<file path="config.mk">
export PLATFORM = ihp-sg13g2
export DESIGN_NAME = out_signature_capture
export DESIGN_NICKNAME = d
export VERILOG_FILES = /design/src/rtl/out_capture_pkg.sv /design/src/rtl/out_signature_capture_sisr_shift.sv /design/src/rtl/out_signature_capture.sv
export SDC_FILE = /design/constraint.sdc
export NUM_CORES = 1
export LEC_CHECK = 0
export BUFFER_PORTS_ARGS = -buffer_cell sg13g2_buf_4
export CAP_MARGIN = 40
export CELL_PAD_IN_SITES_DETAIL_PLACEMENT = 0
export CELL_PAD_IN_SITES_GLOBAL_PLACEMENT = 1
export CORE_UTILIZATION = 38
export DETAILED_ROUTE_END_ITERATION = 10
export PLACE_DENSITY_LB_ADDON = 0.1
export SLEW_MARGIN = 20
export SYNTH_ARGS = -nofsm -noshare
export SYNTH_HDL_FRONTEND = slang
export SYNTH_SLANG_ARGS = --single-unit
</file>
<file path="constraint.sdc">
create_clock -name clk -period 0.9 [get_ports clk]
set_input_delay 0.09 -clock clk [delete_from_list [all_inputs] [get_ports clk]]
set_output_delay 0.09 -clock clk [all_outputs]
set_load 0.005 [all_outputs]
</file>
<file path="src/rtl/out_capture_pkg.sv">
// Shared types and helpers for the output signature capture stage:
// FSM state encoding, default polynomial/seed and the SISR step function.
package out_capture_pkg;

    typedef enum logic [1:0] {
        ST_IDLE = 2'd0,
        ST_RUN  = 2'd1,
        ST_DONE = 2'd2
    } cap_state_t;

    localparam int          SIG_MAX  = 64;
    localparam logic [15:0] DEF_POLY = 16'h1021;
    localparam logic [15:0] DEF_SEED = 16'h0000;

    // One SISR step on a register of 'width' bits (width <= SIG_MAX); upper bits are cleared.
    function automatic logic [SIG_MAX-1:0] sisr_next(
        input logic [SIG_MAX-1:0] sig,
        input logic               din,
        input logic [SIG_MAX-1:0] poly,
        input int                 width
    );
        logic               fb;
        logic [SIG_MAX-1:0] mask;
        fb   = sig[6'(width - 1)] ^ din;
        mask = (width >= SIG_MAX) ? {SIG_MAX{1'b1}}
                                  : ((SIG_MAX'(1) << width) - SIG_MAX'(1));
        return ((sig << 1) ^ (fb ? poly : {SIG_MAX{1'b0}})) & mask;
    endfunction

endpackage

</file>
<file path="src/rtl/out_signature_capture_sisr_shift.sv">
// Serial-input signature register: loads SEED on 'load', absorbs one din bit per 'shift'.
module sisr_shift
    import out_capture_pkg::*;
#(
    parameter int               SIG_W = 16,
    parameter logic [SIG_W-1:0] POLY  = DEF_POLY,
    parameter logic [SIG_W-1:0] SEED  = DEF_SEED
) (
    input  logic             clk,
    input  logic             rst_n,
    input  logic             load,
    input  logic             shift,
    input  logic             din,
    output logic [SIG_W-1:0] sig
);

    logic [SIG_W-1:0] sig_r;
    logic [SIG_W-1:0] next_s;

    // Next signature value for the current din bit.
    always_comb begin
        next_s = SIG_W'(sisr_next(SIG_MAX'(sig_r), din, SIG_MAX'(POLY), SIG_W));
    end

    // Signature register; load has priority so a new window always starts from SEED.
    always_ff @(posedge clk or negedge rst_n) begin
        if (!rst_n) begin
            sig_r <= SEED;
        end else if (load) begin
            sig_r <= SEED;
        end else if (shift) begin
            sig_r <= next_s;
        end else begin
            sig_r <= sig_r;
        end
    end

    assign sig = sig_r;

endmodule

</file>
<file path="src/rtl/out_signature_capture.sv">
// Capture stage compacting 'len' serial path samples into a signature and comparing to golden.
// Optional ones counter enabled by defining OUT_CAPTURE_ONES_CNT_EN.
module out_signature_capture
    import out_capture_pkg::*;
#(
    parameter int               SIG_W = 16,
    parameter logic [SIG_W-1:0] POLY  = DEF_POLY,
    parameter logic [SIG_W-1:0] SEED  = DEF_SEED,
    parameter int               CNT_W = 16
) (
    input  logic             clk,
    input  logic             rst_n,
    input  logic             start,
    input  logic [CNT_W-1:0] len,
    input  logic             din,
    input  logic [SIG_W-1:0] golden,
    output logic             busy,
    output logic             done,
    output logic [SIG_W-1:0] signature,
`ifdef OUT_CAPTURE_ONES_CNT_EN
    output logic [CNT_W-1:0] ones_cnt,
`endif
    output logic             pass
);

    cap_state_t       state_r;
    logic [CNT_W-1:0] remain_r;
    logic             busy_r;
    logic             done_r;
    logic             accept_s;
    logic             shift_s;
    logic [SIG_W-1:0] sig_s;

    // start is only honoured outside RUN; RUN edges absorb din.
    always_comb begin
        accept_s = start & (state_r != ST_RUN);
        shift_s  = (state_r == ST_RUN);
    end

    // Window FSM with remaining-sample counter and registered status flags.
    always_ff @(posedge clk or negedge rst_n) begin
        if (!rst_n) begin
            state_r  <= ST_IDLE;
            remain_r <= {CNT_W{1'b0}};
            busy_r   <= 1'b0;
            done_r   <= 1'b0;
        end else begin
            case (state_r)
                ST_IDLE, ST_DONE: begin
                    if (start && (len != {CNT_W{1'b0}})) begin
                        state_r  <= ST_RUN;
                        remain_r <= len;
                        busy_r   <= 1'b1;
                        done_r   <= 1'b0;
                    end else if (start) begin
                        state_r  <= ST_DONE;
                        remain_r <= {CNT_W{1'b0}};
                        busy_r   <= 1'b0;
                        done_r   <= 1'b1;
                    end else begin
                        state_r  <= state_r;
                        remain_r <= remain_r;
                        busy_r   <= busy_r;
                        done_r   <= done_r;
                    end
                end
                ST_RUN: begin
                    remain_r <= remain_r - CNT_W'(1);
                    if (remain_r == CNT_W'(1)) begin
                        state_r <= ST_DONE;
                        busy_r  <= 1'b0;
                        done_r  <= 1'b1;
                    end else begin
                        state_r <= ST_RUN;
                        busy_r  <= 1'b1;
                        done_r  <= 1'b0;
                    end
                end
                default: begin
                    state_r  <= ST_IDLE;
                    remain_r <= {CNT_W{1'b0}};
                    busy_r   <= 1'b0;
                    done_r   <= 1'b0;
                end
            endcase
        end
    end

    sisr_shift #(
        .SIG_W (SIG_W),
        .POLY  (POLY),
        .SEED  (SEED)
    ) u_sisr (
        .clk   (clk),
        .rst_n (rst_n),
        .load  (accept_s),
        .shift (shift_s),
        .din   (din),
        .sig   (sig_s)
    );

`ifdef OUT_CAPTURE_ONES_CNT_EN
    logic [CNT_W-1:0] ones_cnt_r;

    // Saturating count of ones absorbed in the current window.
    always_ff @(posedge clk or negedge rst_n) begin
        if (!rst_n) begin
            ones_cnt_r <= {CNT_W{1'b0}};
        end else if (accept_s) begin
            ones_cnt_r <= {CNT_W{1'b0}};
        end else if (shift_s && din && (ones_cnt_r != {CNT_W{1'b1}})) begin
            ones_cnt_r <= ones_cnt_r + CNT_W'(1);
        end else begin
            ones_cnt_r <= ones_cnt_r;
        end
    end

    assign ones_cnt = ones_cnt_r;
`endif

    assign busy      = busy_r;
    assign done      = done_r;
    assign signature = sig_s;
    // golden is allowed to move while in DONE, so the compare stays combinational.
    assign pass      = done_r & (sig_s == golden);

endmodule

</file>
==> results of run 1 <==
[final cells by class]
| type | instances | area, um2 | share of cell area [%] |
|---|---|---|---|
| Multi-Input combinational cell | 177 | 1870 | 34.9 |
| Sequential cell | 34 | 1680 | 31.4 |
| Timing Repair Buffer | 138 | 1590 | 29.6 |
| Clock buffer | 10 | 138 | 2.58 |
| Inverter | 9 | 49.0 | 0.916 |
| Clock inverter | 6 | 32.7 | 0.611 |
[power groups by stage]
stage | clock, mW | combinational, mW | sequential (mW)
after floorplan | 0 | 0.627 | 3.00
after global placement | 0 | 1.73 | 2.88
after CTS | 0.805 | 1.85 | 2.87
after detailed placement | 0 | 1.74 | 2.89
after global routing | 0.866 | 2.05 | 2.90
final | 0.790 | 1.84 | 2.87
[layer usage]
metal   vias to the layer above  wire length [um]  GRT usage, %
Metal2                      926              4530          18.3
Metal3                       42              3980          11.2
Metal5                        -                 0             0
Metal1                     1128                 -             -
Metal4                        0               199             0
[per-stage QoR]
stage	util (%)	setup slack (ns)
finish	58.4	-0.282
detailed placement	53.8	-0.213
CTS	57.5	-0.306
global route	58.4	-0.391
floorplan	-	-0.0346
global placement	53.8	-0.156
[cell usage after synthesis, drive strengths merged]
cell	number
a21o	1
a21oi	7
a22oi	6
and2	1
and3	3
buf	12
dfrbpq	34
inv	9
mux2	3
nand2	26
nand2b	15
nand3	17
nand3b	3
nand4	10
nor2	9
nor2b	2
nor3	2
nor4	12
o21ai	36
or2	2
or4	1
xnor2	14
xor2	7
[registers in the layout (all words and copies together), names as in the netlist]
register,cells
state_r,2
u_sisr.sig,16
remain_r,16
[repair_timing]
item,4_1_cts,5_1_grt
pin swaps,17,11
setup buffers,10,5
endpoints found under the setup margin,19,23
endpoints found under the hold margin,0,0
resized for setup,14,14
[tightest hold or removal path: cells and delay by family]
kind	cells	cell delay, ns
compound gates	1	0.05
buf+inv	2	0.09
[kinds of logic (layout without fill, tap and decap cells)]
logic type             count (synthesis)  in the layout
AO/OA/AOI/OAI                         50             50
XOR/XNOR                              21             21
buffers and inverters                 21            163
flip-flops                            34             34
multiplexers                           3              3
AND/OR/NAND/NOR                      103            103
[worst min-delay path by stage]
stage / start / end / slack, ns / depth (start not counted)
2_1_floorplan: rst_n / remain_r[0] / 0.19 / 0
3_3_place_gp: len[2] / remain_r[2] / 0.28 / 3
3_5_place_dp: len[2] / remain_r[2] / 0.28 / 3
4_1_cts: len[2] / remain_r[2] / 0.03 / 3
5_1_grt: len[2] / remain_r[2] / 0.02 / 3
6_report: len[2] / remain_r[2] / 0.04 / 3
==> flow_summary.toml, run 1 <==
[status]
status = "finished, violations left"
violations = "setup timing"

[timing]
rsz0062_at_grt = "true"
finalMaxSlewViolations = 0
fin_crit_sh_pct = 131
min_period_ns = 1.18
hold_viol = 0
relSlewSlack_pct = 92.4
clock.fmax_ghz = 0.846
setup_viol = 15
worst_slew_pin_slew_ns = 0.191
drv_fanout = 0
tns_ns = -1.50
setup_slack_ns = -0.282
holdWs_ns = 0.0399
clock_skew_ns = 0.00750

[setup_path]
critical_path_buf_inv_count = 1
startpoint_type = "register"
crit_type = "reg -> out"
cp-end-kind = "primary output"
worstPathArrival_ns = 1.09
path_depth = 5
rr_worst_depth = 5
cp_top_family = "simple AND/OR/NAND/NOR gates"
rr_endpoint = "remain_r[14]"
crit_start = "u_sisr.sig[13]"
r2r-start = "remain_r[3]"
path_max_fanout = 2
crit_end = "pass"
cp.required_ns = 0.81
path_cells = "xor2_1, nor4_2, nand4_1, nor4_2, buf_4"
worst_path_largest_cell_delay_ns = 0.18
cpMostUsedCell = "nor4_2"
critPathSlowestCell = "dfrbpq_1"
rrSetupSlack_ns = -0.14

[die]
n_tap_cell = 0
die_area_mm2 = 0.0175
rows = 25
die_h_um = 132
die_x_um = 132
core_area_mm2 = 0.00916
initial_utilization_pct = 39.4
io_pins = 55

[yosys]
yosys.area_share.simple_pct = 26.9
yosys.cell_types.count = 26
synth_seq_cells = 34
netlist_area_mm2 = 0.00361
yosysTopAreaCell = "dfrbpq_1"
synth_xor_area_share_pct = 8.45
synth_comb_area_leader = "simple AND/OR/NAND/NOR gates"
yosysTopAreaCellShare_pct = 46.2
syn_inst = 232
synth_compound_area_share_pct = 13.0
synth.area.top_cells = "dfrbpq_1 46%, o21ai_1 9.1%, xnor2_1 5.6%"
yosysWarnings = 1
synthesis.nets = 268
ys_seq_area_share_pct = 46.2
syn-mean-instance-area_um2 = 15.6
synth.area.mux_share_pct = 1.51

[cells_and_area]
syn_to_final_growth_pct = 48.2
final_cells = 374
fill_cells = 502
layout-drive-gt1-share_pct = 28.6
layout_common_cells = "66 x buf_4, 60 x buf_1, 36 x o21ai_1"
fin_area_mm2 = 0.00535
nets = 405
antenna_cells = 0
layout.cells.most_common = "buf_4"

[power_and_ir_drop]
powerDensity_mw_per_mm2 = 1030
p_switching_mw = 1.40
p_int_mw = 4.10
ir_drop_uv = 8940
sw_frac_of_total_pct = 25.5
clock_power_share_pct = 14.4
p_total_mw = 5.50
seqPwrFrac_pct = 52.1
p_leak_nw = 278
p_comb_share_pct = 33.5

[place]
placedCellCount = 344
hpwl_um = 6940
io_buffers = 54
place_congestion = 0.522
place_area_mm2 = 0.00493

[drt]
antenna_left = 0
num_vias = 2096
first_iter_violations = 104
route.detailed.wl_per_inst_um = 23.3
vias_per_cell = 5.60
drtPass1Iterations = 4
wl_um = 8720
drc = 0

[global_routing]
grt_max_degree = 9
overflow = 0
grt_pass1_vias = 2138
grt_pass1_wl_um = 13800
grt.total_usage_pct = 7.14
antenna_found_initial = 0

[clock_network]
clk_latency_ns = 0.23
cts_inserted_buffers = 9
cts_tree = "built"
clock_path_buffers = 2
clk_pin_slew_ns = 0.04
root_buffer = "buf_4"
ctsHoldBuffers = 0
htree_levels = 3
cts_sinks = 34

[flow_run]
max-cap-violations = 0

[worst_hold_path]
worstHoldPathType = "in -> reg"
Note: power is estimated with default switching activity, not from simulation.
==> run 2: changes to the inputs <==
--- a/config.mk
+++ b/config.mk
@@ -15,4 +15,5 @@
 export SLEW_MARGIN = 20
 export SYNTH_ARGS = -nofsm -noshare
 export SYNTH_HDL_FRONTEND = slang
+export SYNTH_HIERARCHICAL = 1
 export SYNTH_SLANG_ARGS = --single-unit
==> run 2 against run 1 <==
Compared with the run above: the run still ends with setup timing unresolved; synthesized area is 1.9% higher; register-to-register slack hardly changed; cell count is 6.4% higher; combinational power is 85% higher; sequential cell count stayed put; non-clock buffer count is 18 higher; critical path type unchanged; highest routed layer unchanged.
==> flow_summary.toml, run 2 <==
[status]
status = "finished, violations left"
violations = "setup timing"

[drt]
wl_um = 9570
num_vias = 2241
drtPass1Iterations = 4
antenna_left = 0
route.detailed.wl_per_inst_um = 24.1
vias_per_cell = 5.63
first_iter_violations = 130
drc = 0

[global_routing]
antenna_found_initial = 0
overflow = 0
grt_pass1_wl_um = 14900
grt.total_usage_pct = 7.59
grt_max_degree = 9
grt_pass1_vias = 2300

[yosys]
yosysWarnings = 4
ys_top_cells_by_count = "34 x dfrbpq_1, 34 x nand2_1, 24 x o21ai_1"
synth_ff_type = "dfrbpq_1"
synthesis.nets = 272
yosysTopAreaCellShare_pct = 45.3
syn_inst = 236
ys_seq_area_share_pct = 45.3
syn-mean-instance-area_um2 = 15.6
synth.area.top_cells = "dfrbpq_1 45%, nand2_1 6.7%, xor2_1 6.7%"
synth_seq_cells = 34
netlist_area_mm2 = 0.00368
yosysTopAreaCell = "dfrbpq_1"
yosys.cell_types.count = 30

[clock_network]
cts_tree = "built"
cts_inserted_buffers = 9
clock_path_buffers = 2
htree_levels = 3
clk_latency_ns = 0.23
root_buffer = "buf_4"
clk_pin_slew_ns = 0.04
ctsHoldBuffers = 0
cts_sinks = 34

[timing]
drv_fanout = 0
setup_slack_ns = -0.265
rsz0062_at_grt = "true"
fin_crit_sh_pct = 129
clock.fmax_ghz = 0.858
hold_viol = 0
min_period_ns = 1.17
relSlewSlack_pct = 89.8
finalMaxSlewViolations = 0
worst_slew_pin_slew_ns = 0.257
clock_skew_ns = 0.00850
setup_viol = 15

[die]
core_area_mm2 = 0.00925
die_x_um = 133
die_area_mm2 = 0.0178
initial_utilization_pct = 39.7
n_tap_cell = 0
rows = 25
io_pins = 55
die_h_um = 133

[setup_path]
path_max_fanout = 2
startpoint_type = "register"
cp.required_ns = 0.81
worstPathArrival_ns = 1.08
crit_type = "reg -> out"
path_cells = "xor2_1, nor4_2, nand4_1, nor3_2, buf_4"
worst_path_largest_cell_delay_ns = 0.20
cp-end-kind = "primary output"
critPathSlowestCell = "nor4_2"
cp_top_family = "simple AND/OR/NAND/NOR gates"
critical_path_buf_inv_count = 1

[power_and_ir_drop]
p_total_mw = 7.51
ir_drop_uv = 12600
powerDensity_mw_per_mm2 = 1310
p_leak_nw = 258

[cells_and_area]
nets = 429
layout.cells.most_common = "buf_1"
layout_common_cells = "76 x buf_1, 65 x buf_4, 31 x nand2_1"
antenna_cells = 0
syn_to_final_growth_pct = 56.0
layout-drive-gt1-share_pct = 31.9

[place]
io_buffers = 54
hpwl_um = 7390
place_congestion = 0.487
place_ws_ns = -0.156

[flow_run]
max-cap-violations = 0

[worst_hold_path]
worstHoldPathType = "in -> reg"
run 2: per-stage QoR:
step / setup TNS, ns / hold WS (ns) / cells / util [%] / area (um2)
floorplan: -0.907 / 0.187 / 236 / - / 3690
global placement: -1.69 / 0.295 / 366 / 54.7 / 5060
detailed placement: -1.62 / 0.295 / 366 / 54.7 / 5060
CTS: -0.985 / 0.0534 / 392 / 59.3 / 5480
global route: -2.80 / 0.0668 / 398 / 62.0 / 5740
finish: -1.18 / 0.0782 / 398 / 62.0 / 5740
run 2: report_power, final:
part           switching [mW]  internal (mW)  total (mW)
logic                    1.59           1.83        3.41
clock network           0.384          0.399       0.783
registers               0.308           3.00        3.31
total                    2.28           5.23        7.51
run 2: worst register-to-register path: stages (launching register included):
cell	delay (ns)
dfrbpq_1	0.18
buf_1	0.07
or4_1	0.17
or4_1	0.25
or4_1	0.18
nand3_1	0.05
run 2: timing repair:
item,4_1_cts,5_1_grt
setup buffers,11,7
pin swaps,18,16
gates resized for setup,30,27
setup endpoints to repair,31,35
run 2: worst paths after layout:
check / startpoint / cells past startpoint / end / slack, ns
worst max-delay path: u_sisr/sig[8] / 5 / pass / -0.27
worst max register to register: remain_r[6] / 5 / remain_r[15] / -0.13
max in group asynchronous: rst_n / 2 / u_sisr/sig[9] / 0.54
worst min-delay path: len[8] / 3 / remain_r[8] / 0.08
worst min register to register: u_sisr/sig[13] / 2 / u_sisr/sig[13] / 0.35
min in group asynchronous: rst_n / 1 / u_sisr/sig[10] / 0.09
run 2: area by class of cell:
| class | instances | area [um2] |
|---|---|---|
| fill | 521 | 3520 |
| multi-input combinational | 182 | 2030 |
| timing repair buffer | 156 | 1790 |
| sequential | 34 | 1670 |
| clock buffer | 10 | 138 |
| inverter | 10 | 74.4 |
| clock inverter | 6 | 32.7 |
run 2: cells by family (layout without fill, tap and decap cells):
group	after synthesis	after routing	share of synthesized area [%]
AOI/OAI and AO/OA	51	51	13.3
xor gates and xnor gates	19	19	7.50
buffers and inverters	20	182	4.64
DFF	34	34	45.3
muxes	3	3	1.48
and+or+nand+nor	109	109	27.8
run 2: routing by layer:
metal | part of all wire, % | global-route usage [%] | vias to the layer above | wire length (um)
Metal4 | 2.6 | 0 | 0 | 246
Metal3 | 42 | 11.0 | 47 | 4070
Metal5 | 0 | 0 | - | 0
Metal1 | - | - | 1189 | -
Metal2 | 55 | 20.5 | 1005 | 5260
==> run 3: changes to the inputs <==
--- a/config.mk
+++ b/config.mk
@@ -9,11 +9,11 @@
 export CAP_MARGIN = 40
 export CELL_PAD_IN_SITES_DETAIL_PLACEMENT = 0
 export CELL_PAD_IN_SITES_GLOBAL_PLACEMENT = 1
-export CORE_UTILIZATION = 38
+export CORE_UTILIZATION = 39
+export CTS_BUF_LIST = sg13g2_buf_8
 export DETAILED_ROUTE_END_ITERATION = 10
 export PLACE_DENSITY_LB_ADDON = 0.1
 export SLEW_MARGIN = 20
 export SYNTH_ARGS = -nofsm -noshare
 export SYNTH_HDL_FRONTEND = slang
-export SYNTH_HIERARCHICAL = 1
 export SYNTH_SLANG_ARGS = --single-unit
==> run 3 against run 2 <==
Compared with the run above: the run still ends with setup timing unresolved; final area down 2.1%; count of clock-buffer cells in the layout decreased by 1; combinational power fell by 45%; critical endpoint unchanged; global-route usage is essentially flat; highest routed layer unchanged; fmax increased by 7.7%; routed wire length fell by 3.1%; critical path type unchanged; clock power increased by 55%.
==> flow_summary.toml, run 3 (synthesized netlist as in run 1, its figures left out) <==
[clock_network]
clock_path_buffers = 2
cts_tree = "built"
cts_sinks = 34
clk_pin_slew_ns = 0.03
htree_levels = 3
root_buffer = "buf_8"
clk_latency_ns = 0.17
cts_inserted_buffers = 9

[power_and_ir_drop]
ir_drop_uv = 14000
p_leak_nw = 255
powerDensity_mw_per_mm2 = 1070

[setup_path]
cp.required_ns = 0.81
path_cells = "xor2_1, nor4_2, nand4_1, nor4_2, buf_4"
worst_path_largest_cell_delay_ns = 0.18
worstPathArrival_ns = 0.99
crit_type = "reg -> out"
cp_top_family = "simple AND/OR/NAND/NOR gates"
cpMostUsedCell = "nor4_2"
r2r-start = "remain_r[3]"
path_max_fanout = 2
critPathSlowestCell = "dfrbpq_1"
rrSetupSlack_ns = -0.17
cp-end-kind = "primary output"
rr_worst_depth = 6
startpoint_type = "register"
rr_endpoint = "remain_r[13]"
critical_path_buf_inv_count = 1

[drt]
vias_per_cell = 5.46
metal4_wirelength_um = 267
num_vias = 2172
route.detailed.wl_per_inst_um = 23.3
drc = 0
wl_um = 9280
wl_metal2_um = 5020
first_iter_violations = 145
antenna_left = 0
wl_metal3_um = 3990
drtPass1Iterations = 4

[timing]
clock_skew_ns = 0.00336
worst_slew_pin_slew_ns = 0.217
finalMaxSlewViolations = 0
fin_crit_sh_pct = 120
relSlewSlack_pct = 91.4
clock.fmax_ghz = 0.924
drv_fanout = 0
setup_slack_ns = -0.182
setup_viol = 15
hold_viol = 0
rsz0062_at_grt = "true"
min_period_ns = 1.08

[global_routing]
grt_pass1_wl_um = 14600
antenna_found_initial = 0
overflow = 0
grt_pass1_vias = 2273
grt.total_usage_pct = 7.63
grt_max_degree = 9

[die]
die_area_mm2 = 0.0172
initial_utilization_pct = 40.0
n_tap_cell = 0
die_h_um = 131
core_area_mm2 = 0.00903
io_pins = 55
rows = 25
die_x_um = 131

[status]
status = "finished, violations left"
violations = "setup timing"

[cells_and_area]
layout.cells.most_common = "buf_1"
layout_common_cells = "85 x buf_1, 58 x buf_4, 36 x o21ai_1"
finalCoreUtilization_pct = 62.2
fill_cells = 490
layout-drive-gt1-share_pct = 27.9
final_cells = 398
nets = 429
antenna_cells = 0
syn_to_final_growth_pct = 55.7

[worst_hold_path]
hold_start = "len[4]"
hold_end = "remain_r[4]"
whs_path_depth = 3
worstHoldPathType = "in -> reg"

[flow_run]
max-cap-violations = 0

[place]
io_buffers = 54
placedCellCount = 371
hpwl_um = 7270
place_congestion = 0.483
place_ws_ns = -0.195
==> run 3: changes by cell type in the layout (fill, tap and decap cells not counted), sizes merged, moves of 5 or more <==
cell	previous run	this run
a21oi	18	7
buf	166	171
nand2	34	26
nand2b	5	15
nor2	4	9
nor3	9	2
o21ai	24	36
or4	7	1
xnor2	2	14
xor2	17	7
==> run 3: tightest hold or removal path: cells and delay by family <==
| family | cells | cell delay, ns |
|---|---|---|
| buf+inv | 2 | 0.09 |
| compound gates | 1 | 0.05 |
==> run 3: how the worst max path moves through the flow <==
stage,slack (ns),cells past startpoint,to,startpoint
after global placement,-0.15,5,remain_r[10],remain_r[2]
after floorplan,-0.03,5,remain_r[15],remain_r[5]
after detailed placement,-0.19,5,remain_r[10],remain_r[2]
after global routing,-0.30,5,pass,u_sisr.sig[3]
after CTS,-0.22,5,pass,u_sisr.sig[3]
final,-0.18,5,pass,u_sisr.sig[13]
==> run 3: repair_timing <==
action	in CTS	in global routing
gates resized for setup	15	21
hold buffers	0	0
pin swaps	21	4
setup buffers	8	5
hold endpoints to repair	0	0
setup endpoints to repair	22	30
==> run 3: layer usage <==
layer	part of all wire, %	vias to the layer above	track usage (%)
Metal5	0	-	0
Metal4	2.9	0	0.110
Metal3	43	45	11.9
Metal2	54	951	19.5
Metal1	-	1176	-
==> run 3: cell type report <==
class / instances / area (um2) / share of cell area, %
multi-input cells: 177 / 1870 / 33.4
repair buffers: 162 / 1760 / 31.4
flip-flops and latches: 34 / 1680 / 29.9
clock buffers: 9 / 212 / 3.78
inverters: 9 / 49.0 / 0.872
clock inverters: 7 / 38.1 / 0.678
==> run 3: stage by stage <==
stage	setup TNS, ns	power [mW]	cell area (um2)	hold slack, ns
after detailed placement	-2.02	4.65	5100	0.277
after CTS	-1.40	5.97	5510	0.0928
after global routing	-2.82	6.31	5620	0.103
after floorplan	-0.0912	3.63	3630	0.187
after global placement	-1.84	4.61	5100	0.275
final	-1.71	5.98	5620	0.0957
==> run 3: power by group <==
group	internal [mW]	total, mW	switching (mW)
sequential	2.69	2.91	0.216
clock	0.756	1.21	0.451
combinational	1.05	1.87	0.824
